### config.mk
export PLATFORM = asap7
export DESIGN_NAME = alu_packet_parser
export DESIGN_NICKNAME = d
export VERILOG_FILES = /design/src/rtl/alu_packet_parser.sv
export SDC_FILE = /design/constraint.sdc
export NUM_CORES = 1
export LEC_CHECK = 0
export BUFFER_PORTS_ARGS = -buffer_cell BUFx2_ASAP7_75t_R
export CORE_MARGIN = 1.5
export CORE_UTILIZATION = 59
export CORNER = WC
export DETAILED_ROUTE_END_ITERATION = 6
export PLACE_DENSITY_LB_ADDON = 0.08
export SKIP_CTS_REPAIR_TIMING = 1
export SLEW_MARGIN = 20
export SYNTH_ARGS = -nofsm -noshare
export SYNTH_HDL_FRONTEND = slang
export SYNTH_SLANG_ARGS = --single-unit
export TNS_END_PERCENT = 30
### constraint.sdc
# times in ps, capacitances in fF
create_clock -name clk_i -period 735 [get_ports clk_i]
set_input_delay 73.5 -clock clk_i [delete_from_list [all_inputs] [get_ports clk_i]]
set_output_delay 73.5 -clock clk_i [all_outputs]
set_load 1 [all_outputs]
### src/rtl/alu_packet_parser.sv
// rtl/alu_packet_parser.sv - header decoder and payload splitter for the UART ALU byte stream
module alu_packet_parser #(
    parameter logic [7:0] OPCODE_ECHO = 8'hEC,
    parameter logic [7:0] OPCODE_ADD  = 8'hAD,
    parameter logic [7:0] OPCODE_MUL  = 8'h88,
    parameter logic [7:0] OPCODE_DIV  = 8'hD1
) (
    input  logic        clk_i,
    input  logic        rst_ni,
    input  logic [7:0]  rx_data_i,
    input  logic        rx_valid_i,
    output logic        rx_ready_o,
    output logic        hdr_valid_o,
    output logic [7:0]  opcode_o,
    output logic [15:0] length_o,
    output logic [7:0]  byte_o,
    output logic        byte_valid_o,
    input  logic        byte_ready_i,
    output logic [31:0] word_o,
    output logic        word_valid_o,
    input  logic        word_ready_i,
    output logic        last_o,
    output logic        err_o
);

    typedef enum logic [2:0] {
        ST_OPCODE,
        ST_RESERVED,
        ST_LEN_LSB,
        ST_LEN_MSB,
        ST_PAYLOAD,
        ST_DROP
    } state_t;

    state_t      state_q;
    logic [7:0]  op_q;
    logic [7:0]  len_lsb_q;
    logic [15:0] count_q;
    logic        echo_q;
    logic [1:0]  idx_q;
    logic [23:0] asm_q;
    logic        byte_last_q;
    logic        word_last_q;

    logic [15:0] len_w;
    logic [15:0] rem_w;
    logic        len_short;
    logic        op_arith;
    logic        op_known;
    logic        arith_bad;
    logic        last_in;
    logic        rx_fire;

    always_comb begin
        len_w     = {rx_data_i, len_lsb_q};
        len_short = len_w < 16'd4;
        // Remaining count saturates at zero so a short length never wraps.
        rem_w     = len_short ? 16'd0 : len_w - 16'd4;
        op_arith  = (op_q == OPCODE_ADD) || (op_q == OPCODE_MUL) || (op_q == OPCODE_DIV);
        op_known  = op_arith || (op_q == OPCODE_ECHO);
        arith_bad = op_arith && ((rem_w[1:0] != 2'd0) || (rem_w < 16'd8));
        last_in   = count_q == 16'd1;

        rx_ready_o = 1'b1;
        if (state_q == ST_PAYLOAD) begin
            if (echo_q) begin
                rx_ready_o = !byte_valid_o || byte_ready_i;
            end else begin
                // Only the word-completing byte needs room in the output register.
                rx_ready_o = !((idx_q == 2'd3) && word_valid_o && !word_ready_i);
            end
        end
    end

    assign rx_fire = rx_valid_i && rx_ready_o;
    assign last_o  = (byte_valid_o && byte_last_q) || (word_valid_o && word_last_q);

    always_ff @(posedge clk_i or negedge rst_ni) begin
        if (!rst_ni) begin
            state_q      <= ST_OPCODE;
            op_q         <= 8'd0;
            len_lsb_q    <= 8'd0;
            count_q      <= 16'd0;
            echo_q       <= 1'b0;
            idx_q        <= 2'd0;
            asm_q        <= 24'd0;
            byte_last_q  <= 1'b0;
            word_last_q  <= 1'b0;
            hdr_valid_o  <= 1'b0;
            err_o        <= 1'b0;
            opcode_o     <= 8'd0;
            length_o     <= 16'd0;
            byte_o       <= 8'd0;
            byte_valid_o <= 1'b0;
            word_o       <= 32'd0;
            word_valid_o <= 1'b0;
        end else begin
            hdr_valid_o <= 1'b0;
            err_o       <= 1'b0;

            // Output registers drain in any state; a load below overrides the drain.
            if (byte_valid_o && byte_ready_i) begin
                byte_valid_o <= 1'b0;
            end
            if (word_valid_o && word_ready_i) begin
                word_valid_o <= 1'b0;
            end

            if (rx_fire) begin
                case (state_q)
                    ST_OPCODE: begin
                        op_q    <= rx_data_i;
                        state_q <= ST_RESERVED;
                    end
                    ST_RESERVED: begin
                        state_q <= ST_LEN_LSB;
                    end
                    ST_LEN_LSB: begin
                        len_lsb_q <= rx_data_i;
                        state_q   <= ST_LEN_MSB;
                    end
                    ST_LEN_MSB: begin
                        count_q <= rem_w;
                        idx_q   <= 2'd0;
                        echo_q  <= (op_q == OPCODE_ECHO);
                        if (!op_known || len_short || arith_bad) begin
                            err_o   <= 1'b1;
                            state_q <= (rem_w == 16'd0) ? ST_OPCODE : ST_DROP;
                        end else begin
                            hdr_valid_o <= 1'b1;
                            opcode_o    <= op_q;
                            length_o    <= len_w;
                            state_q     <= (rem_w == 16'd0) ? ST_OPCODE : ST_PAYLOAD;
                        end
                    end
                    ST_PAYLOAD: begin
                        count_q <= count_q - 16'd1;
                        if (last_in) begin
                            state_q <= ST_OPCODE;
                        end
                        if (echo_q) begin
                            byte_o       <= rx_data_i;
                            byte_valid_o <= 1'b1;
                            byte_last_q  <= last_in;
                        end else begin
                            idx_q <= idx_q + 2'd1;
                            case (idx_q)
                                2'd0: asm_q[7:0]   <= rx_data_i;
                                2'd1: asm_q[15:8]  <= rx_data_i;
                                2'd2: asm_q[23:16] <= rx_data_i;
                                default: begin
                                    word_o       <= {rx_data_i, asm_q};
                                    word_valid_o <= 1'b1;
                                    word_last_q  <= last_in;
                                end
                            endcase
                        end
                    end
                    ST_DROP: begin
                        count_q <= count_q - 16'd1;
                        if (last_in) begin
                            state_q <= ST_OPCODE;
                        end
                    end
                    default: begin
                        state_q <= ST_OPCODE;
                    end
                endcase
            end
        end
    end

endmodule

==> results of run 1 <==
flip-flops by register name, indices dropped and copies added, names as in the netlist, 2 cells and up:
register	flops
asm_q	24
byte_o	8
count_q	16
idx_q	2
len_lsb_q	8
length_o	16
op_q	8
opcode_o	8
state_q	3
word_o	32
layout by cell type, fill, tap and decap left out, types with 6 or more instances in the layout:
cell type,synthesis,layout
OR3x1,12,12
AND4x1,9,9
AO21x2,7,7
AOI21x1,26,26
AND2x2,17,17
OAI21x1,12,12
OA21x2,50,50
NAND2x1,52,52
XNOR2x2,6,6
OR2x2,7,7
TIEHIx1,1,132
AO21x1,72,72
DFFASRHQNx1,132,132
AO32x1,11,11
BUFx2,40,98
NOR2x1,37,37
OA211x2,24,24
BUFx10,0,21
AND3x1,20,20
INVx1,96,96
per-layer routing:
metal	up-vias	global-route usage	wire, um
M4	58	0.0303	239
M6	0	0	0
M5	0	0.0213	45
M3	513	0.202	1040
M2	3903	0.222	679
M1	2499	-	-
M7	-	0	0
area by class of cell:
type                    count  area share
flip-flops and latches    132       0.433
multi-input cells         391       0.344
repair buffers            101      0.0656
inverters                  96      0.0364
well taps                  94      0.0237
clock buffers              24      0.0393
tie cells                 132      0.0500
clock inverters             8     0.00808
kinds of logic after synthesis:
family | Yosys count | synth area share
AOI/OAI and AO/OA | 216 | 0.234
and+or+nand+nor | 169 | 0.164
buffers and inverters | 141 | 0.0781
DFF | 132 | 0.514
xor gates and xnor gates | 6 | 0.00988
other | 1 | 0.000449
worst reg2reg max path: stages (launching register included):
cell and delay, ps:
DFFASRHQNx1 140, AND5x2 71, NAND3x2 53, OA21x2 73, NAND2x2 24, AOI21x1 94, OAI21x1 40, BUFx3 67
AOI21x1 42
final timing paths:
kind	start	end	slack, ps	cells past startpoint
setup / recovery	len_lsb_q[2]	opcode_o[6]	93	8
hold / removal	rst_ni	asm_q[10]	-1	2
setup reg to reg	len_lsb_q[2]	opcode_o[6]	93	8
hold reg to reg	length_o[6]	length_o[6]	85	1
max in group asynchronous	rst_ni	asm_q[13]	499	3
min in group clk_i	byte_ready_i	byte_valid_o	12	4
power breakdown:
group / switching (uW) / internal [uW]
Sequential: 56.7 / 226
Combinational: 98.1 / 103
Clock: 68.5 / 104
Total: 223 / 433
synthesized netlist by cell type, drive strengths merged (2+ instances only):
library cell | number | area share
AND2 | 17 | 0.015
AND3 | 20 | 0.018
AND4 | 9 | 0.0094
AND5 | 5 | 0.0096
AO21 | 79 | 0.072
AO22 | 2 | 0.0027
AO32 | 11 | 0.013
AOI21 | 26 | 0.031
AOI22 | 4 | 0.0060
BUF | 45 | 0.035
DFFASRHQN | 132 | 0.51
INV | 96 | 0.043
NAND2 | 53 | 0.048
NAND3 | 3 | 0.0063
NOR2 | 37 | 0.033
OA21 | 50 | 0.052
OA211 | 24 | 0.029
OAI21 | 12 | 0.014
OAI22 | 5 | 0.0075
OR2 | 7 | 0.0063
OR3 | 12 | 0.011
OR4 | 4 | 0.0042
XNOR2 | 6 | 0.0099
metrics by stage:
stage	utilization	std cells	instance area, um^2	hold slack [ps]	total power [uW]
detailed placement	0.673	937	109	84.7	484
finish	0.711	978	116	-1.05	658
global placement	0.673	937	109	83.9	480
CTS	0.706	969	115	-35.9	655
global route	0.711	978	116	3.21	678
floorplan	-	796	103	45.3	444
==> results_dict.tcl, run 1 <==
set metrics [dict create \
    run_status "finished with violations" \
    violations "hold timing" \
    vias 6973 \
    cp-end-kind "flop" \
    maxSlewHeadroom 0.246 \
    multi_input_area_um2 39.7 \
    drtIter0Drc 256 \
    hold_path.class "in -> async" \
    path_max_fanout 22 \
    setup.worst_path.class "reg -> reg" \
    netlist-cell-type-count 35 \
    finalCritPeriodShare 0.873 \
    period_needed_ps 642 \
    timing.setup.tns_ps 0 \
    finalHoldViolCount 1 \
    cts_buffers 17 \
    syn_area_um2 97.4 \
    rows 47 \
    yosysSeqAreaShare 0.514 \
    async_flop_share 1.00 \
    worstMarginPinSlew_ps 241 \
    dieWidth_um 15.8 \
    wirelength_um 2000 \
    path_common_cell "AOI21x1" \
    avgViaCountPerCell 7.13 \
    grt_usage 0.0973 \
    holdWs_ps -1.05 \
    tritoncts "done" \
    cp_slowest_stage_delay_ps 140 \
    grt_max_degree 69 \
    critPathRequiredTime_ps 822 \
    clock.fmax_mhz 1560 \
    core_region_area_um2 162 \
    dp_hpwl_um 1380 \
    maxCapViolCount 0 \
    h-tree-depth 4 \
    root_buffer "BUFx4" \
    crit_arrival_ps 728 \
    skew_ps 8.50 \
    worst_slack_ps 93.3 \
    wl_per_cell_um 2.05 \
    die-area_um2 251 \
    fp.dieH_um 15.8 \
    rsz0062_at_grt "no" \
    worstPathCellList "AND5x2 -> NAND3x2 -> OA21x2 -> NAND2x2 -> AOI21x1 -> OAI21x1 -> BUFx3 -> AOI21x1" \
    grt.overflow.total 0 \
    clk_latency_ps 124 \
    diodes 0 \
    cp_slowest_cell "DFFASRHQNx1" \
    ys.flop_type "DFFASRHQNx1" \
    start_util 0.600 \
    postRouteAntennaNets 0 \
    fill_cells 843 \
    drive_above_1_share 0.283 \
    gp_congestion 0.542 \
    drv_slew 0 \
    ys_ff_latch 132 \
    io_pins 83 \
    final_nets 884 \
    start_kind "flop" \
    setup_viol 0 \
    ir_worst_vdd_v 0.00206 \
    cp_top_family "compound AO/OA/AOI/OAI gates" \
    clockBufferDepth 2 \
    port-buffer-count 82 \
    first_pass_iters 4 \
    grt_pass1_vias 6068 \
    drc 0 \
    syn_area_per_cell_um2 0.146 \
    path_clk_slew_ps 23 \
    area_growth_pct 18.6 \
    grt_pass1_wl_um 3120 \
    cts.sinks 132 \
    ys_warn_count 1 \
    postSynthCellCount 665 \
    p_leak_uw 1.17 \
    pre_cts_ws_ps 93.8 \
    cp_num_buf_inv 1 \
    seq_area_um2 50.0 \
    p_per_area_nw_per_um2 5700 \
]
Note: power is estimated with default switching activity, not from simulation.
==> run 2, diff against run 1 <==
--- a/config.mk
+++ b/config.mk
@@ -10,6 +10,8 @@
 export CORE_UTILIZATION = 59
 export CORNER = WC
 export DETAILED_ROUTE_END_ITERATION = 6
+export GPL_TIMING_DRIVEN = 0
+export MAX_ROUTING_LAYER = M5
 export PLACE_DENSITY_LB_ADDON = 0.08
 export SKIP_CTS_REPAIR_TIMING = 1
 export SLEW_MARGIN = 20
==> results_dict.tcl, run 2 (synthesis results as in run 1) <==
set metrics [dict create \
    regMostFlops "word_o" \
    cp_slowest_cell "DFFASRHQNx1" \
    setup_viol 0 \
    rsz0062_at_grt "no" \
    dp_hpwl_um 1450 \
    vias 7046 \
    core_region_area_um2 162 \
    final_nets 919 \
    start_kind "flop" \
    worstMarginPinSlew_ps 208 \
    h-tree-depth 4 \
    crit_arrival_ps 677 \
    dieWidth_um 15.8 \
    grt_usage 0.129 \
    critPathRequiredTime_ps 824 \
    tritoncts "done" \
    grt_pass1_wl_um 3180 \
    p_per_area_nw_per_um2 5630 \
    finalHoldViolCount 0 \
    path_max_fanout 10 \
    final_cell_mix "DFFASRHQNx1, TIEHIx1, BUFx2, INVx1, AO21x1" \
    clk_latency_ps 123 \
    timing.setup.tns_ps 0 \
    clock.fmax_mhz 1700 \
    start_util 0.600 \
    cts_buffers 17 \
    largest_reg_flops 32 \
    area_growth_pct 21.7 \
    wl_per_cell_um 2.01 \
    maxSlewHeadroom 0.351 \
    rows 47 \
    ir_worst_vdd_v 0.00196 \
    drc 0 \
    maxCapViolCount 0 \
    holdWs_ps 13.3 \
    cts.sinks 132 \
    root_buffer "BUFx4" \
    drive_above_1_share 0.310 \
    io_pins 83 \
    avgViaCountPerCell 6.96 \
    clockBufferDepth 2 \
    cp-end-kind "flop" \
    holdPathEnd "byte_valid_o" \
    grt_max_degree 63 \
    finalCritPeriodShare 0.799 \
    reg.largest.list "word_o (32), asm_q (24)" \
    worstPathCellList "AND5x2 -> NAND3x2 -> NOR2x1 -> AOI21x1 -> AOI21x1 -> OAI21x1 -> BUFx3 -> AO21x2" \
    path_common_cell "AOI21x1" \
    r2r-start "len_lsb_q[5]" \
    hold_path.class "in -> reg" \
    hp-start "byte_ready_i" \
    grt_pass1_vias 6345 \
    gp_congestion 0.642 \
    run_status "finished clean" \
    reg2regPathDepth 8 \
    cp_top_family "simple AND/OR/NAND/NOR gates" \
    drtIter0Drc 177 \
    cp_slowest_stage_delay_ps 127 \
    drv_slew 0 \
    route.m4.wl_um 222 \
    reg2reg_slack_ps 147 \
    port-buffer-count 81 \
    diodes 0 \
    holdPathStages 4 \
    period_needed_ps 588 \
    die-area_um2 251 \
    grt.overflow.total 0 \
    cp_num_buf_inv 1 \
    path_clk_slew_ps 22 \
    cp.depth 8 \
    setup.worst_path.class "reg -> reg" \
    first_pass_iters 4 \
    p_leak_uw 1.25 \
    skew_ps 7.94 \
    r2r-end "length_o[14]" \
    fill_cells 811 \
    fp.dieH_um 15.8 \
    postRouteAntennaNets 0 \
    wl_m2_um 696 \
    wirelength_um 2040 \
    dr_wl_m3_um 1050 \
]
[run 2: changes by cell type in the layout (fill, tap and decap cells not counted), sizes merged]
| cell | delta |
|---|---|
| INV | +1 |
| BUF | +35 |
| CKINVDC | -1 |
[run 2: how the worst max path moves through the flow]
stage / start / end / slack [ps]
after global routing: len_lsb_q[5] / length_o[14] / 126
final: len_lsb_q[5] / length_o[14] / 147
after CTS: idx_q[0] / asm_q[15] / 150
after floorplan: idx_q[0] / asm_q[15] / 192
after global placement: rx_data_i[2] / length_o[11] / 148
after detailed placement: rx_data_i[2] / length_o[14] / 143
[run 2: cell type report]
class | count | area (um^2) | share of cell area
Tie cell | 132 | 5.77 | 0.0487
Tap cell | 94 | 2.74 | 0.0231
Inverter | 96 | 4.20 | 0.0354
Sequential cell | 132 | 50.0 | 0.422
Clock buffer | 24 | 4.58 | 0.0386
Multi-Input combinational cell | 391 | 39.7 | 0.335
Buffer | 45 | 3.41 | 0.0288
Clock inverter | 8 | 0.758 | 0.00640
Timing Repair Buffer | 91 | 7.35 | 0.0620
[run 2: power by group]
group | switching, uW | leakage [uW] | internal (uW)
clock network | 69.0 | 0.106 | 105
registers | 53.1 | 0.322 | 226
logic | 104 | 0.819 | 109
total | 227 | 1.25 | 440
[run 2: worst register-to-register path, stage delays in order, from the launching register on]
cell and delay (ps):
DFFASRHQNx1 127, AND5x2 79, NAND3x2 55, NOR2x1 64, AOI21x1 47, AOI21x1 43, OAI21x1 44, BUFx3 53
AO21x2 42
[run 2: per-stage QoR]
step | setup slack (ps) | total power (uW) | utilization | instances | cell area [um^2]
after detailed placement | 143 | 493 | 0.694 | 973 | 113
after floorplan | 192 | 444 | - | 796 | 103
after global placement | 148 | 487 | 0.688 | 971 | 112
final | 147 | 667 | 0.730 | 1013 | 119
after global routing | 126 | 688 | 0.730 | 1013 | 119
after CTS | 150 | 666 | 0.726 | 1005 | 118
[run 2: metal layers]
layer | vias up | share of wire | global-route usage
M3 | 506 | 0.51 | 0.205
M4 | 72 | 0.11 | 0.0277
M6 | 0 | 0 | -
M2 | 3899 | 0.34 | 0.221
M7 | - | 0 | -
M1 | 2569 | - | -
M5 | 0 | 0.033 | 0.0302
==> run 3, diff against run 2 <==
--- a/config.mk
+++ b/config.mk
@@ -7,7 +7,7 @@
 export LEC_CHECK = 0
 export BUFFER_PORTS_ARGS = -buffer_cell BUFx2_ASAP7_75t_R
 export CORE_MARGIN = 1.5
-export CORE_UTILIZATION = 59
+export CORE_UTILIZATION = 54
 export CORNER = WC
 export DETAILED_ROUTE_END_ITERATION = 6
 export GPL_TIMING_DRIVEN = 0
==> constraint.sdc (replaced) <==
# times in ps, capacitances in fF
create_clock -name clk_i -period 480 [get_ports clk_i]
set_input_delay 48 -clock clk_i [delete_from_list [all_inputs] [get_ports clk_i]]
set_output_delay 48 -clock clk_i [all_outputs]
set_load 1 [all_outputs]
==> results_dict.tcl, run 3 (synthesis results as in run 1) <==
set metrics [dict create \
    run_status "finished with violations" \
    violations "setup timing" \
    holdPathEnd "state_q[2]" \
    tritoncts "done" \
    final_cell_mix "BUFx2, DFFASRHQNx1, TIEHIx1, INVx1, AO21x1" \
    worstMarginPinSlew_ps 226 \
    cp-end-kind "flop" \
    clk_latency_ps 123 \
    setup_viol 43 \
    diodes 0 \
    drive_above_1_share 0.357 \
    clockBufferDepth 2 \
    grt_max_degree 56 \
    vias 7134 \
    maxSlewHeadroom 0.292 \
    port-buffer-count 81 \
    grt_pass1_wl_um 3170 \
    drv_slew 0 \
    h-tree-depth 4 \
    start_util 0.550 \
    rows 49 \
    io_pins 83 \
    hold_path.class "in -> reg" \
    cts.sinks 132 \
    ir_worst_vdd_v 0.00292 \
    gp_congestion 0.619 \
    grt_pass1_vias 6311 \
    final_common_cell "BUFx2" \
    critPathRequiredTime_ps 569 \
    maxCapViolCount 0 \
    p_comb_frac 0.355 \
    drc 0 \
    finalHoldViolCount 0 \
    p_leak_uw 1.41 \
    start_kind "flop" \
    grt.overflow.total 0 \
    pre_cts_ws_ps -83.1 \
    path_max_fanout 6 \
    root_buffer "BUFx4" \
    wl_per_cell_um 1.95 \
    r2r-start "len_lsb_q[3]" \
    reg2regPathDepth 8 \
    largest_reg_flops 32 \
    crit_arrival_ps 633 \
    p_per_area_nw_per_um2 8520 \
    p_sw_uw 359 \
    path_clk_slew_ps 23 \
    setup.worst_path.class "reg -> reg" \
    period_needed_ps 545 \
    r2r-end "length_o[10]" \
    holdWs_ps 11.4 \
    dieWidth_um 16.4 \
    die-area_um2 270 \
    first_pass_iters 4 \
    postRouteAntennaNets 0 \
    rsz0062_at_grt "yes" \
    final_nets 968 \
    fp.dieH_um 16.4 \
    worst_slack_ps -64.5 \
    hp-start "rx_valid_i" \
    cts_buffers 17 \
    wirelength_um 2070 \
    dp.cells 977 \
    avgViaCountPerCell 6.70 \
    p_int_uw 704 \
    dp_hpwl_um 1470 \
    final_util 0.706 \
    regMostFlops "word_o" \
    area_growth_pct 28.4 \
    reg.largest.list "word_o (32), asm_q (24)" \
    core_region_area_um2 177 \
    holdPathStages 3 \
    skew_ps 8.63 \
    layout.cells.non_filler 1065 \
    clkPwrFrac 0.247 \
    grt_usage 0.120 \
    reg2reg_slack_ps -65 \
    swShare 0.337 \
    finalCritPeriodShare 1.13 \
    pwr-share-seq 0.398 \
    drtIter0Drc 219 \
    clock.fmax_mhz 1840 \
]
## run 3: cell types whose count changed in the layout (fill, tap and decap cells not counted), moves of 3 or more
cell / delta
BUFx2: +21
INVx1: -3
INVx2: +3
BUFx12f: +3
BUFx6f: +11
BUFx3: +9
## run 3: critical path: stages, from the launching register on
cell and delay (ps):
DFFASRHQNx1 116, AND4x1 70, XNOR2x2 64, OAI22x1 25, AND5x2 58, AOI21x1 36
OAI21x1 53, BUFx3 52, AO21x2 33
## run 3: power by group through the flow
stage          registers, uW  logic [uW]  clock network [uW]
3_3_place_gp             430         322                   0
3_5_place_dp             431         329                   0
2_1_floorplan            418         266                   0
6_report                 423         378                 263
5_1_grt                  429         397                 273
4_1_cts                  427         330                 264
## run 3: cell type report
class,instances,area (um^2)
inverter,96,4.24
clock inverter,8,0.977
buffer,45,4.61
fill,914,52.2
tap,98,2.86
tie,132,5.77
clock buffer,23,4.48
timing repair buffer,139,11.4
multi-input combinational,392,40.6
sequential,132,50.0
## run 3: per-stage QoR
stage | area [um^2] | TNS, ps | power (uW)
global placement | 113 | -2738 | 752
floorplan | 104 | -485 | 685
finish | 125 | -1446 | 1060
global route | 125 | -1966 | 1100
CTS | 119 | -3581 | 1020
detailed placement | 114 | -3176 | 760
## run 3: routing by layer
metal | wire length [um] | track usage | vias to the layer above
M7 | 0 | - | -
M6 | 0 | - | 0
M5 | 62 | 0.0266 | 0
M4 | 193 | 0.0216 | 65
M3 | 1070 | 0.187 | 432
M2 | 747 | 0.214 | 3971
M1 | - | - | 2666
## run 3: how the worst max path moves through the flow
stage                     depth (start not counted)    startpoint            to
after floorplan                                   8  len_lsb_q[3]   length_o[5]
after global placement                            9  rx_data_i[2]   length_o[5]
after detailed placement                          9  rx_data_i[2]   length_o[5]
after CTS                                         8  len_lsb_q[3]   length_o[2]
after global routing                              9  len_lsb_q[5]  length_o[10]
final                                             8  len_lsb_q[3]  length_o[10]
